--- src/rtl/mips_mem_arbiter.sv ---
// -----------------------------------------------------------------------------
// mips_mem_arbiter
//
// Shares one single-ported memory between the instruction-fetch port and the
// data port of a MIPS core. One transaction runs at a time through a
// three-state FSM:
//   IDLE   -> ACCESS  when either port requests; the data port wins ties
//   ACCESS -> DONE    after WAIT_CYCLES memory cycles
//   DONE   -> IDLE    always
// The winning port sees a one-cycle ack in DONE. Read data is captured on the
// ACCESS->DONE edge.
//
// Request-to-ack latency is WAIT_CYCLES+1 edges. Requests can be spaced no
// closer than WAIT_CYCLES+2 cycles.
//
// Optional feature (macro FETCH_STARVE_GUARD_EN):
//   A 3-bit counter tracks consecutive data grants taken while a fetch was
//   also pending. When the counter reaches 4, the next arbitration that sees
//   a pending fetch grants the fetch. Any fetch grant clears the counter.
//   Without the macro, arbitration is strict data-port priority.
//
// Parameters
//   WAIT_CYCLES  memory cycles per access (1..15)
//   AW, DW       address / data width
//
// Ports
//   clk, rst_n        clock, asynchronous active-low reset
//   if_req_i/if_addr_i                 fetch request and address
//   if_rdata_o/if_ack_o                fetch read data, completion pulse
//   dm_req_i/dm_we_i/dm_addr_i/dm_wdata_i  data request, write enable,
//                                          address, write data
//   dm_rdata_o/dm_ack_o                data read data, completion pulse
//   mem_en_o/mem_we_o/mem_addr_o/mem_wdata_o  shared memory port
//   mem_rdata_i                        memory read data (valid while mem_en_o)
//   busy_o                             high whenever the FSM is not IDLE
// -----------------------------------------------------------------------------
module mips_mem_arbiter #(
  parameter int WAIT_CYCLES = 2,
  parameter int AW          = 32,
  parameter int DW          = 32
) (
  input  logic          clk,
  input  logic          rst_n,
  // fetch port
  input  logic          if_req_i,
  input  logic [AW-1:0] if_addr_i,
  output logic [DW-1:0] if_rdata_o,
  output logic          if_ack_o,
  // data port
  input  logic          dm_req_i,
  input  logic          dm_we_i,
  input  logic [AW-1:0] dm_addr_i,
  input  logic [DW-1:0] dm_wdata_i,
  output logic [DW-1:0] dm_rdata_o,
  output logic          dm_ack_o,
  // shared memory port
  output logic          mem_en_o,
  output logic          mem_we_o,
  output logic [AW-1:0] mem_addr_o,
  output logic [DW-1:0] mem_wdata_o,
  input  logic [DW-1:0] mem_rdata_i,
  // status
  output logic          busy_o
);

  typedef enum logic [1:0] {
    ST_IDLE   = 2'd0,
    ST_ACCESS = 2'd1,
    ST_DONE   = 2'd2
  } state_e;

  // Final value of the wait counter. The counter is 4 bits and WAIT_CYCLES is
  // at most 15, so the counter never wraps within a transaction.
  localparam logic [3:0] CNT_LAST = 4'(WAIT_CYCLES - 1);

  state_e        state_q, state_d;
  logic [3:0]    cnt_q, cnt_d;
  logic          gnt_dm_q, gnt_dm_d;   // 1: data port owns the transaction
  logic          we_q, we_d;
  logic [AW-1:0] addr_q, addr_d;
  logic [DW-1:0] wdata_q, wdata_d;
  logic [DW-1:0] if_rdata_q, if_rdata_d;
  logic [DW-1:0] dm_rdata_q, dm_rdata_d;

  logic          any_req;
  logic          force_fetch;          // starvation guard overrides priority
  logic          pick_dm;              // data port wins this arbitration
  logic          grant;                // arbitration happens this cycle

  assign any_req = if_req_i | dm_req_i;
  assign grant   = (state_q == ST_IDLE) && any_req;

`ifdef FETCH_STARVE_GUARD_EN
  // Consecutive data grants taken while a fetch was also waiting.
  logic [2:0] starve_q, starve_d;

  assign force_fetch = if_req_i && (starve_q == 3'd4);

  always_comb begin
    starve_d = starve_q;
    if (grant) begin
      if (!pick_dm) begin
        starve_d = 3'd0;
      end else if (if_req_i) begin
        starve_d = starve_q + 3'd1;
      end
    end
  end

  always_ff @(posedge clk or negedge rst_n) begin
    if (!rst_n) begin
      starve_q <= 3'd0;
    end else begin
      starve_q <= starve_d;
    end
  end
`else
  assign force_fetch = 1'b0;
`endif

  assign pick_dm = dm_req_i && !force_fetch;

  // Next-state and latch logic.
  always_comb begin
    // NOTE: every signal gets a default before the case, so no path through
    // this block can leave one unassigned and infer a latch.
    state_d    = state_q;
    cnt_d      = cnt_q;
    gnt_dm_d   = gnt_dm_q;
    we_d       = we_q;
    addr_d     = addr_q;
    wdata_d    = wdata_q;
    if_rdata_d = if_rdata_q;
    dm_rdata_d = dm_rdata_q;

    unique case (state_q)
      ST_IDLE: begin
        if (any_req) begin
          state_d = ST_ACCESS;
          cnt_d   = 4'd0;
          if (pick_dm) begin
            gnt_dm_d = 1'b1;
            we_d     = dm_we_i;
            addr_d   = dm_addr_i;
            wdata_d  = dm_wdata_i;
          end else begin
            // Fetches never write; keep write data quiet on the bus.
            gnt_dm_d = 1'b0;
            we_d     = 1'b0;
            addr_d   = if_addr_i;
            wdata_d  = '0;
          end
        end
      end

      ST_ACCESS: begin
        if (cnt_q == CNT_LAST) begin
          state_d = ST_DONE;
          // Capture read data for the winner only; a data write leaves
          // dm_rdata untouched.
          if (!gnt_dm_q) begin
            if_rdata_d = mem_rdata_i;
          end else if (!we_q) begin
            dm_rdata_d = mem_rdata_i;
          end
        end else begin
          cnt_d = cnt_q + 4'd1;
        end
      end

      ST_DONE: begin
        state_d = ST_IDLE;
      end

      default: begin
        state_d = ST_IDLE;
      end
    endcase
  end

  always_ff @(posedge clk or negedge rst_n) begin
    if (!rst_n) begin
      state_q    <= ST_IDLE;
      cnt_q      <= 4'd0;
      gnt_dm_q   <= 1'b0;
      we_q       <= 1'b0;
      addr_q     <= '0;
      wdata_q    <= '0;
      if_rdata_q <= '0;
      dm_rdata_q <= '0;
    end else begin
      // NOTE: non-blocking assignments here so every register samples the
      // values from before this edge, independent of statement order.
      state_q    <= state_d;
      cnt_q      <= cnt_d;
      gnt_dm_q   <= gnt_dm_d;
      we_q       <= we_d;
      addr_q     <= addr_d;
      wdata_q    <= wdata_d;
      if_rdata_q <= if_rdata_d;
      dm_rdata_q <= dm_rdata_d;
    end
  end

  // Outputs are decoded from registered state only. Reset forces IDLE
  // asynchronously, so enables and acks drop as soon as rst_n falls.
  assign busy_o      = (state_q != ST_IDLE);
  assign mem_en_o    = (state_q == ST_ACCESS);
  assign mem_we_o    = (state_q == ST_ACCESS) && gnt_dm_q && we_q;
  assign mem_addr_o  = addr_q;
  assign mem_wdata_o = wdata_q;

  assign if_ack_o    = (state_q == ST_DONE) && !gnt_dm_q;
  assign dm_ack_o    = (state_q == ST_DONE) &&  gnt_dm_q;
  assign if_rdata_o  = if_rdata_q;
  assign dm_rdata_o  = dm_rdata_q;

endmodule

--- config.mk ---
export PLATFORM = ihp-sg13g2
export DESIGN_NAME = mips_mem_arbiter
export DESIGN_NICKNAME = d
export VERILOG_FILES = /design/src/rtl/mips_mem_arbiter.sv
export SDC_FILE = /design/constraint.sdc
export NUM_CORES = 1
export LEC_CHECK = 0
export ABC_AREA = 1
export BUFFER_PORTS_ARGS = -buffer_cell sg13g2_buf_2
export CAP_MARGIN = 20
export CORE_MARGIN = 20
export CORE_UTILIZATION = 40
export DETAILED_ROUTE_END_ITERATION = 6
export MAX_ROUTING_LAYER = Metal4
export PLACE_DENSITY = 0.71
export SETUP_SLACK_MARGIN = 0.3
export SLEW_MARGIN = 10
export SYNTH_ARGS = -nofsm -noshare
export SYNTH_HDL_FRONTEND = slang
export SYNTH_SLANG_ARGS = --single-unit
export TNS_END_PERCENT = 1
--- constraint.sdc ---
create_clock -name clk -period 0.85 [get_ports clk]
set_input_delay 0.17 -clock clk [delete_from_list [all_inputs] [get_ports clk]]
set_output_delay 0.17 -clock clk [all_outputs]
set_load 0.01 [all_outputs]
==> flow_summary.json, run 1 <==
{
  "yosys_warnings": 1,
  "io_buffers": 265,
  "fin_util": 0.719,
  "crit_type": "flip-flop to primary output",
  "pin_count": 266,
  "cpMostUsedCell": "inv_4",
  "hpwl_um": 22000,
  "nFillCells": 1045,
  "drc": 0,
  "h-tree-depth": 5,
  "dr_wl_metal3_um": 12900,
  "grt_use_total": 0.133,
  "finalPower_w": 0.0346,
  "violations": "max-fanout violations, negative setup slack",
  "cp_cell_sequence": "inv_4, nand2_2, buf_8, inv_4, and3_1, buf_2",
  "setup_viol": 131,
  "finClkSkew_ns": 0.0312,
  "drtPass1Iterations": 4,
  "crit_required_ns": 0.68,
  "crit_slowest_cell": "dfrbpq_2",
  "clk_latency_ns": 0.38,
  "ys_ff_latch": 136,
  "power.density_nw_per_um2": 1850,
  "power.leakage_nw": 693,
  "rows": 42,
  "avgSynthCellArea_um2": 16.9,
  "viasPerCell": 5.50,
  "hold_violations": 0,
  "r2r_slack_ns": -0.26,
  "drv_fanout": 1,
  "cts_tree": "done",
  "grt_first_pass_wirelength_um": 45300,
  "drive_gt1_frac": 0.440,
  "setup_slack_ns": -0.263,
  "rsz0062_at_grt": "true",
  "worst-path-stages": 6,
  "die_h_um": 204,
  "maxSlewViolCount": 0,
  "critPathTopFamily": "buffers and inverters",
  "grt_max_degree": 17,
  "n_antenna_cell": 0,
  "placed_area_um2": 14600,
  "worst_setup_path_end_kind": "primary output",
  "ant_nets": 0,
  "routed_wl_um": 33600,
  "tightest_slew_ns": 0.185,
  "die_x_um": 204,
  "synthToLayoutAreaGrowth_pct": 73.2,
  "crit_buf_inv": 4,
  "core_um2": 26000,
  "peakVddDrop_uv": 37300,
  "synthTopCellsByCount": "nand2_1 (176), dfrbpq_1 (136), inv_1 (105)",
  "synthCells": 640,
  "routed-wl-metal4_um": 1360,
  "overflow": 0,
  "start_util": 0.415,
  "clkTransAtPathRegs_ns": 0.03,
  "tap-cell-count": 0,
  "layout.nets": 1252,
  "vias": 6189,
  "cts_buffers": 49,
  "synth_top_cell_by_area": "dfrbpq_1",
  "synthMostInstantiatedCell": "nand2_1",
  "wl_per_cell_um": 29.9,
  "route.layer.metal2.wl_um": 19400,
  "netlist-cell-type-count": 16,
  "crit_path_start_kind": "flip-flop",
  "cp_slowest_stage_delay_ns": 0.19,
  "timing.hold.ws_ns": 0.0651,
  "place_congestion": 0.748,
  "slew_headroom": 0.926,
  "max_clock_freq_ghz": 0.898,
  "hold_depth": 4,
  "synth.area.top_cells": "dfrbpq_1 (62%), nand2_1 (12%), o21ai_1 (8.2%), mux2_1 (5.4%), inv_1 (5.3%)",
  "yosysSeqAreaShare": 0.618,
  "synth_top_area_frac": 0.618,
  "clock-sinks": 136,
  "crit_arrival_ns": 0.94,
  "fin_crit_sh": 1.31,
  "cts_root_buf": "buf_8",
  "ctsLongestPathBuffers": 3,
  "netlist_area_um2": 10800,
  "reg2reg_depth": 10,
  "drv_cap": 0,
  "stdcell_area_um2": 18700,
  "fin_crit_ns": 1.11,
  "first_iter_violations": 335,
  "outcome": "complete, but fails checks",
  "synth_nets": 773,
  "crit_fanout": 3,
  "die_area_um2": 41700,
  "grt_pass1_vias": 6107,
  "antenna_found_initial": 0,
  "synth_flop_cell": "dfrbpq_1",
  "hold_path_class": "primary input to flip-flop"
}
## cell families (layout without fill, tap and decap cells)
group                     count (synthesis)  in the layout  share of synthesized area
AOI/OAI and AO/OA                        98             98                     0.0824
buffers and inverters                   142            628                     0.0804
xor gates and xnor gates                  1              1                    0.00135
muxes                                    32             32                     0.0538
and+or+nand+nor                         231            231                      0.164
DFF                                     136            136                      0.618
## tightest hold or removal path: stages
cell     delay, ns
buf_2         0.06
nand2_1       0.04
o21ai_1       0.04
mux2_1        0.11
## power breakdown
group	internal [W]	total (W)	switching (W)
registers	0.0132	0.0148	0.00151
clock network	0.00562	0.00799	0.00237
logic	0.00713	0.0118	0.00469
total	0.0260	0.0346	0.00857
## per-stage QoR
stage	TNS [ns]	instances	worst slack (ns)
global route	-23.41	1126	-0.309
floorplan	-0.813	640	-0.0136
global placement	-10.06	988	-0.157
detailed placement	-12.66	989	-0.178
finish	-16.53	1126	-0.263
CTS	-15.99	1116	-0.273
## cells in the final DEF, fill, tap and decap left out, types with 8 or more instances in the layout
master,n
buf_1,50
dfrbpq_2,81
o21ai_1,98
buf_8,143
dfrbpq_1,55
mux2_1,32
nand2_2,8
buf_2,220
inv_1,110
buf_16,20
buf_4,14
nand3_1,38
dlygate4sd3_1,67
nand2_1,170
## sequential cells by signal, indices dropped and copies added (netlist names)
register and cells:
we_q 1, dm_rdata_o 32, state_q 2, mem_addr_o 32, mem_wdata_o 32, cnt_q 4, gnt_dm_q 1, if_rdata_o 32
## layer usage
| metal | share of wire | vias to the layer above | GRT usage |
|---|---|---|---|
| Metal5 | 0 | - | - |
| Metal1 | - | 3073 | - |
| Metal4 | 0.040 | 0 | 0.00190 |
| Metal3 | 0.38 | 202 | 0.138 |
| Metal2 | 0.58 | 2914 | 0.256 |
## repair_timing
item | in CTS | in global routing
hold buffers | 65 | 2
pin swaps | 2 | 3
setup endpoints to repair | 272 | 269
gates resized for setup | 52 | 137
setup buffers | 4 | 8
hold endpoints to repair | 96 | 1
## area by class of cell
class | instances | area, um2 | area share
Multi-Input combinational cell | 362 | 3300 | 0.177
Inverter | 106 | 595 | 0.0318
Sequential cell | 136 | 6810 | 0.364
Clock inverter | 8 | 43.5 | 0.00233
Timing Repair Buffer | 464 | 6420 | 0.344
Clock buffer | 50 | 1510 | 0.0809
## path summary, 6_finish.rpt
check,to,from
worst max-delay path,mem_we_o,state_q[1]$_DFFE_PN0P_
worst min-delay path,mem_addr_o[24]$_DFFE_PN0P_,dm_addr_i[24]
worst max register to register,dm_rdata_o[16]$_DFFE_PN0P_,state_q[1]$_DFFE_PN0P_
worst min register to register,dm_rdata_o[31]$_DFFE_PN0P_,dm_rdata_o[31]$_DFFE_PN0P_
max in group asynchronous,mem_wdata_o[7]$_DFFE_PN0P_,rst_n
min in group asynchronous,mem_wdata_o[27]$_DFFE_PN0P_,rst_n
Note: power is estimated with default switching activity, not from simulation.
==> run 2, diff against run 1 <==
--- a/config.mk
+++ b/config.mk
@@ -12,7 +12,7 @@
 export CORE_UTILIZATION = 40
 export DETAILED_ROUTE_END_ITERATION = 6
 export MAX_ROUTING_LAYER = Metal4
-export PLACE_DENSITY = 0.71
+export PLACE_DENSITY = 0.7
 export SETUP_SLACK_MARGIN = 0.3
 export SLEW_MARGIN = 10
 export SYNTH_ARGS = -nofsm -noshare
==> constraint.sdc (replaced) <==
create_clock -name clk -period 1 [get_ports clk]
set_input_delay 0.2 -clock clk [delete_from_list [all_inputs] [get_ports clk]]
set_output_delay 0.2 -clock clk [all_outputs]
set_load 0.01 [all_outputs]
==> run 2 against run 1 <==
  * The run still ends with max-fanout violations, negative setup slack unresolved
  * Combinational power is 30% lower
  * Register-to-register slack better by 0.17 ns
  * Via count is 11% lower
  * Wire length is 16% lower
  * Global-route usage is 1.4 points lower
  * Die area stayed put
  * Worst hold slack worse by 0.047 ns
  * Flip-flop and latch count stayed put
  * Worst setup slack better by 0.053 ns
  * Final area is 8.8% lower
  * Non-clock buffer count is 54 lower
  * Critical path depth is 1 higher
  * Highest routed layer unchanged
==> flow_summary.json, run 2 (synthesized netlist as in run 1, its figures left out) <==
{
  "first_iter_violations": 231,
  "worst_setup_path_end_kind": "primary output",
  "crit_slowest_cell": "dfrbpq_1",
  "grt_use_total": 0.119,
  "routed_wl_um": 28400,
  "rows": 42,
  "antenna_found_initial": 0,
  "grt_pass1_vias": 5802,
  "grt_first_pass_wirelength_um": 40900,
  "overflow": 0,
  "tns_ns": -3.35,
  "hpwl_um": 20900,
  "clk_latency_ns": 0.36,
  "power.density_nw_per_um2": 1590,
  "final_cell_mix": "buf_2 (254), nand2_1 (169), inv_1 (111)",
  "ctsLongestPathBuffers": 3,
  "layout.nets": 1198,
  "route.layer.metal2.wl_um": 15700,
  "drc": 0,
  "rsz0062_at_grt": "true",
  "peakVddDrop_uv": 33900,
  "setup_viol": 89,
  "cp_slowest_stage_delay_ns": 0.18,
  "viasPerCell": 5.16,
  "cts_root_buf": "buf_8",
  "hold_depth": 3,
  "grt_max_degree": 17,
  "final_common_cell": "buf_2",
  "drv_cap": 0,
  "drtPass1Iterations": 4,
  "finalPower_w": 0.0271,
  "io_buffers": 265,
  "crit_path_start_kind": "flip-flop",
  "place_ws_ns": -0.0324,
  "cts_buffers": 49,
  "pin_count": 266,
  "fin_crit_sh": 1.21,
  "crit_required_ns": 0.80,
  "core_um2": 26000,
  "dr_wl_metal3_um": 12300,
  "tightest_slew_ns": 0.224,
  "power.leakage_nw": 733,
  "finClkSkew_ns": 0.00492,
  "crit_type": "flip-flop to primary output",
  "outcome": "complete, but fails checks",
  "max_clock_freq_ghz": 0.826,
  "cts_tree": "done",
  "reg2reg_depth": 9,
  "maxSlewViolCount": 0,
  "tap-cell-count": 0,
  "fin_crit_ns": 1.21,
  "place_congestion": 0.742,
  "cp_cell_sequence": "inv_2, nand2_2, buf_8, buf_16, inv_8, and3_1, buf_2",
  "drive_gt1_frac": 0.424,
  "drv_fanout": 1,
  "h-tree-depth": 5,
  "synthToLayoutAreaGrowth_pct": 57.9,
  "crit_arrival_ns": 1.01,
  "hold_violations": 0,
  "hold_path_class": "primary input to flip-flop",
  "clkTransAtPathRegs_ns": 0.02,
  "n_antenna_cell": 0,
  "clock-sinks": 136,
  "die_x_um": 204,
  "routed-wl-metal4_um": 338,
  "start_util": 0.415,
  "slew_headroom": 0.911,
  "violations": "max-fanout violations, negative setup slack",
  "vias": 5536,
  "setup_slack_ns": -0.210,
  "die_h_um": 204,
  "crit_fanout": 2,
  "nFillCells": 1240,
  "ant_nets": 0,
  "die_area_um2": 41700,
  "wl_per_cell_um": 26.5
}
==> run 2: final timing paths <==
path                                                 start                          end  slack (ns)
worst max-delay path                state_q[1]$_DFFE_PN0P_                     mem_we_o       -0.21
worst min-delay path                        mem_rdata_i[2]    dm_rdata_o[2]$_DFFE_PN0P_        0.02
worst max register to register      state_q[1]$_DFFE_PN0P_   if_rdata_o[11]$_DFFE_PN0P_       -0.09
worst min register to register  dm_rdata_o[11]$_DFFE_PN0P_   dm_rdata_o[11]$_DFFE_PN0P_        0.28
max in group asynchronous                            rst_n  mem_wdata_o[27]$_DFFE_PN0P_        0.60
min in group asynchronous                            rst_n   dm_rdata_o[18]$_DFFE_PN0P_        0.12
==> run 2: metrics by stage <==
step | cell area [um2] | hold WS [ns] | cells | util
floorplan | 10900 | 0.286 | 640 | -
global placement | 14100 | 0.274 | 970 | 0.541
detailed placement | 14100 | 0.278 | 970 | 0.541
CTS | 16500 | 0.000599 | 1069 | 0.635
global route | 17000 | 0.000766 | 1072 | 0.656
finish | 17000 | 0.0180 | 1072 | 0.656
==> run 2: metal layers <==
metal | up-vias | GRT usage | part of all wire
Metal2 | 2504 | 0.211 | 0.55
Metal1 | 2967 | - | -
Metal4 | 0 | 0 | 0.012
Metal5 | - | - | 0
Metal3 | 65 | 0.139 | 0.43
==> run 2: what timing repair did <==
action | CTS | global route
endpoints found under the setup margin | 268 | 269
resized for setup | 52 | 80
setup buffers | 6 | 2
hold endpoints to repair | 38 | 1
hold buffers | 35 | 1
pin swaps | 1 | 3
==> run 2: worst max-delay path, delay by kind of cell, from the launching register on <==
kind | cells | cell delay [ns]
buf+inv | 5 | 0.31
flops | 1 | 0.18
simple gates | 2 | 0.16
==> run 2: where the power goes <==
| part | switching (W) | internal, W |
|---|---|---|
| clock | 0.00194 | 0.00477 |
| combinational | 0.00366 | 0.00455 |
| sequential | 0.00101 | 0.0112 |
| total | 0.00661 | 0.0205 |
==> run 2: cell type report <==
class | count | area (um2) | share of cell area
flip-flops and latches | 136 | 6780 | 0.398
repair buffers | 410 | 4810 | 0.282
multi-input cells | 362 | 3300 | 0.194
clock buffers | 50 | 1510 | 0.0887
inverters | 106 | 597 | 0.0350
clock inverters | 8 | 43.5 | 0.00256
==> run 3, diff against run 2 <==
--- a/config.mk
+++ b/config.mk
@@ -8,7 +8,6 @@
 export ABC_AREA = 1
 export BUFFER_PORTS_ARGS = -buffer_cell sg13g2_buf_2
 export CAP_MARGIN = 20
-export CORE_MARGIN = 20
 export CORE_UTILIZATION = 40
 export DETAILED_ROUTE_END_ITERATION = 6
 export MAX_ROUTING_LAYER = Metal4
==> run 3 against run 2 <==
  * The run still ends with max-fanout violations, negative setup slack unresolved
  * Sequential power hardly changed
  * Worst hold slack hardly changed
  * Die area is 4.8% lower
  * Critical path type is now flip-flop to flip-flop
  * Highest routed layer unchanged
==> flow_summary.json, run 3 (synthesized netlist as in run 1, its figures left out) <==
{
  "outcome": "complete, but fails checks",
  "violations": "max-fanout violations, negative setup slack",
  "worst_setup_path_end_kind": "flip-flop",
  "drv_cap": 0,
  "fin_crit_ns": 1.18,
  "cts_root_buf": "buf_8",
  "crit_buf_inv": 6,
  "start_util": 0.406,
  "io_buffers": 265,
  "hp-start": "mem_rdata_i[27]",
  "drive_gt1_frac": 0.435,
  "peakVddDrop_uv": 36100,
  "antenna_found_initial": 0,
  "crit_required_ns": 1.25,
  "power.density_nw_per_um2": 1580,
  "hold_depth": 3,
  "crit_arrival_ns": 1.43,
  "first_iter_violations": 255,
  "routed_wl_um": 29000,
  "regArea_um2": 6810,
  "tightest_slew_ns": 0.261,
  "grt_pass1_vias": 5957,
  "ctsLongestPathBuffers": 3,
  "critPathTopFamily": "buffers and inverters",
  "slew_headroom": 0.896,
  "cp_cell_sequence": "inv_2, nand2_2, buf_1, buf_2, nor3_2, buf_1, nand2_2, buf_4, buf_4, nand2_1, nand2_1",
  "power.leakage_nw": 766,
  "finClkSkew_ns": 0.0232,
  "nFillCells": 1228,
  "grt_max_degree": 17,
  "setup_viol": 89,
  "core_um2": 26600,
  "tns_ns": -5.36,
  "synthToLayoutAreaGrowth_pct": 60.8,
  "multi_input_area_um2": 3300,
  "viasPerCell": 5.27,
  "overflow": 0,
  "final_common_cell": "buf_2",
  "n_antenna_cell": 0,
  "crit_path_start_kind": "flip-flop",
  "maxSlewViolCount": 0,
  "crit_type": "flip-flop to flip-flop",
  "rsz0062_at_grt": "true",
  "hold_violations": 0,
  "drtPass1Iterations": 4,
  "reg2reg_depth": 11,
  "clkTransAtPathRegs_ns": 0.03,
  "drc": 0,
  "die_h_um": 199,
  "tap-cell-count": 0,
  "cts_tree": "done",
  "ant_nets": 0,
  "wl_per_cell_um": 26.7,
  "drv_fanout": 1,
  "pin_count": 266,
  "grt_use_total": 0.128,
  "cts_buffers": 49,
  "die_x_um": 199,
  "cp_slowest_stage_delay_ns": 0.18,
  "hold_path_class": "primary input to flip-flop",
  "crit_slowest_cell": "dfrbpq_2",
  "timing.hold.ws_ns": 0.0183,
  "reg2reg_to": "dm_rdata_o[19]$_DFFE_PN0P_",
  "r2r_slack_ns": -0.18,
  "final_cell_mix": "buf_2 (251), nand2_1 (166), inv_1 (111)",
  "crit_fanout": 8,
  "worst_hold_path.endpoint": "dm_rdata_o[27]$_DFFE_PN0P_",
  "r2r_start": "state_q[1]$_DFFE_PN0P_",
  "place_congestion": 0.687,
  "max_clock_freq_ghz": 0.850,
  "layout.nets": 1214,
  "die_area_um2": 39700,
  "clock-sinks": 136,
  "grt_first_pass_wirelength_um": 42000,
  "clk_latency_ns": 0.38,
  "setup_slack_ns": -0.176,
  "h-tree-depth": 5,
  "fin_crit_sh": 1.18,
  "vias": 5730,
  "hpwl_um": 20500,
  "rows": 43
}
run 3: worst max-delay path by stage:
stage                      startpoint  depth (start not counted)  slack, ns                          to
4_1_cts        state_q[1]$_DFFE_PN0P_                          6      -0.16                    mem_we_o
6_report       state_q[1]$_DFFE_PN0P_                         11      -0.18  dm_rdata_o[19]$_DFFE_PN0P_
5_1_grt        state_q[1]$_DFFE_PN0P_                          6      -0.27                    mem_we_o
3_3_place_gp     cnt_q[2]$_DFFE_PN0P_                          7       0.02   dm_rdata_o[9]$_DFFE_PN0P_
3_5_place_dp   state_q[1]$_DFFE_PN0P_                          7      -0.05  dm_rdata_o[30]$_DFFE_PN0P_
2_1_floorplan  state_q[1]$_DFFE_PN0P_                          7       0.14  dm_rdata_o[10]$_DFFE_PN0P_
run 3: layout make-up:
cell class,instances,area share
clock inverter,8,0.00251
sequential,136,0.392
clock buffer,50,0.0871
timing repair buffer,426,0.294
multi-input combinational,362,0.190
inverter,106,0.0336
run 3: stage by stage:
stage / total power, W / utilization / instances / worst slack [ns] / instance area, um2
CTS: 0.0265 / 0.630 / 1074 / -0.162 / 16800
global placement: 0.0186 / 0.529 / 967 / 0.0248 / 14100
detailed placement: 0.0188 / 0.529 / 967 / -0.0502 / 14100
global route: 0.0287 / 0.652 / 1088 / -0.270 / 17300
floorplan: 0.0151 / - / 640 / 0.136 / 10900
finish: 0.0275 / 0.652 / 1088 / -0.176 / 17300
run 3: timing repair:
action	in CTS	in global routing
pin swaps	2	6
gates resized for setup	60	86
endpoints found under the hold margin	56	11
setup endpoints to repair	268	268
hold buffers	42	7
setup buffers	7	7
run 3: report_power, final:
group	switching, W	total (W)	internal [W]
Clock	0.00200	0.00677	0.00477
Sequential	0.00108	0.0123	0.0112
Combinational	0.00366	0.00836	0.00470
Total	0.00674	0.0275	0.0207
run 3: routing by layer:
metal / up-vias / track usage / routed length [um]
Metal5: - / - / 0
Metal4: 0 / 0.00123 / 403
Metal3: 67 / 0.144 / 12300
Metal2: 2661 / 0.235 / 16300
Metal1: 3002 / - / -
run 3: worst min-delay path, stage by stage:
cell,delay (ns)
buf_2,0.06
nand3_1,0.04
nand2_1,0.05
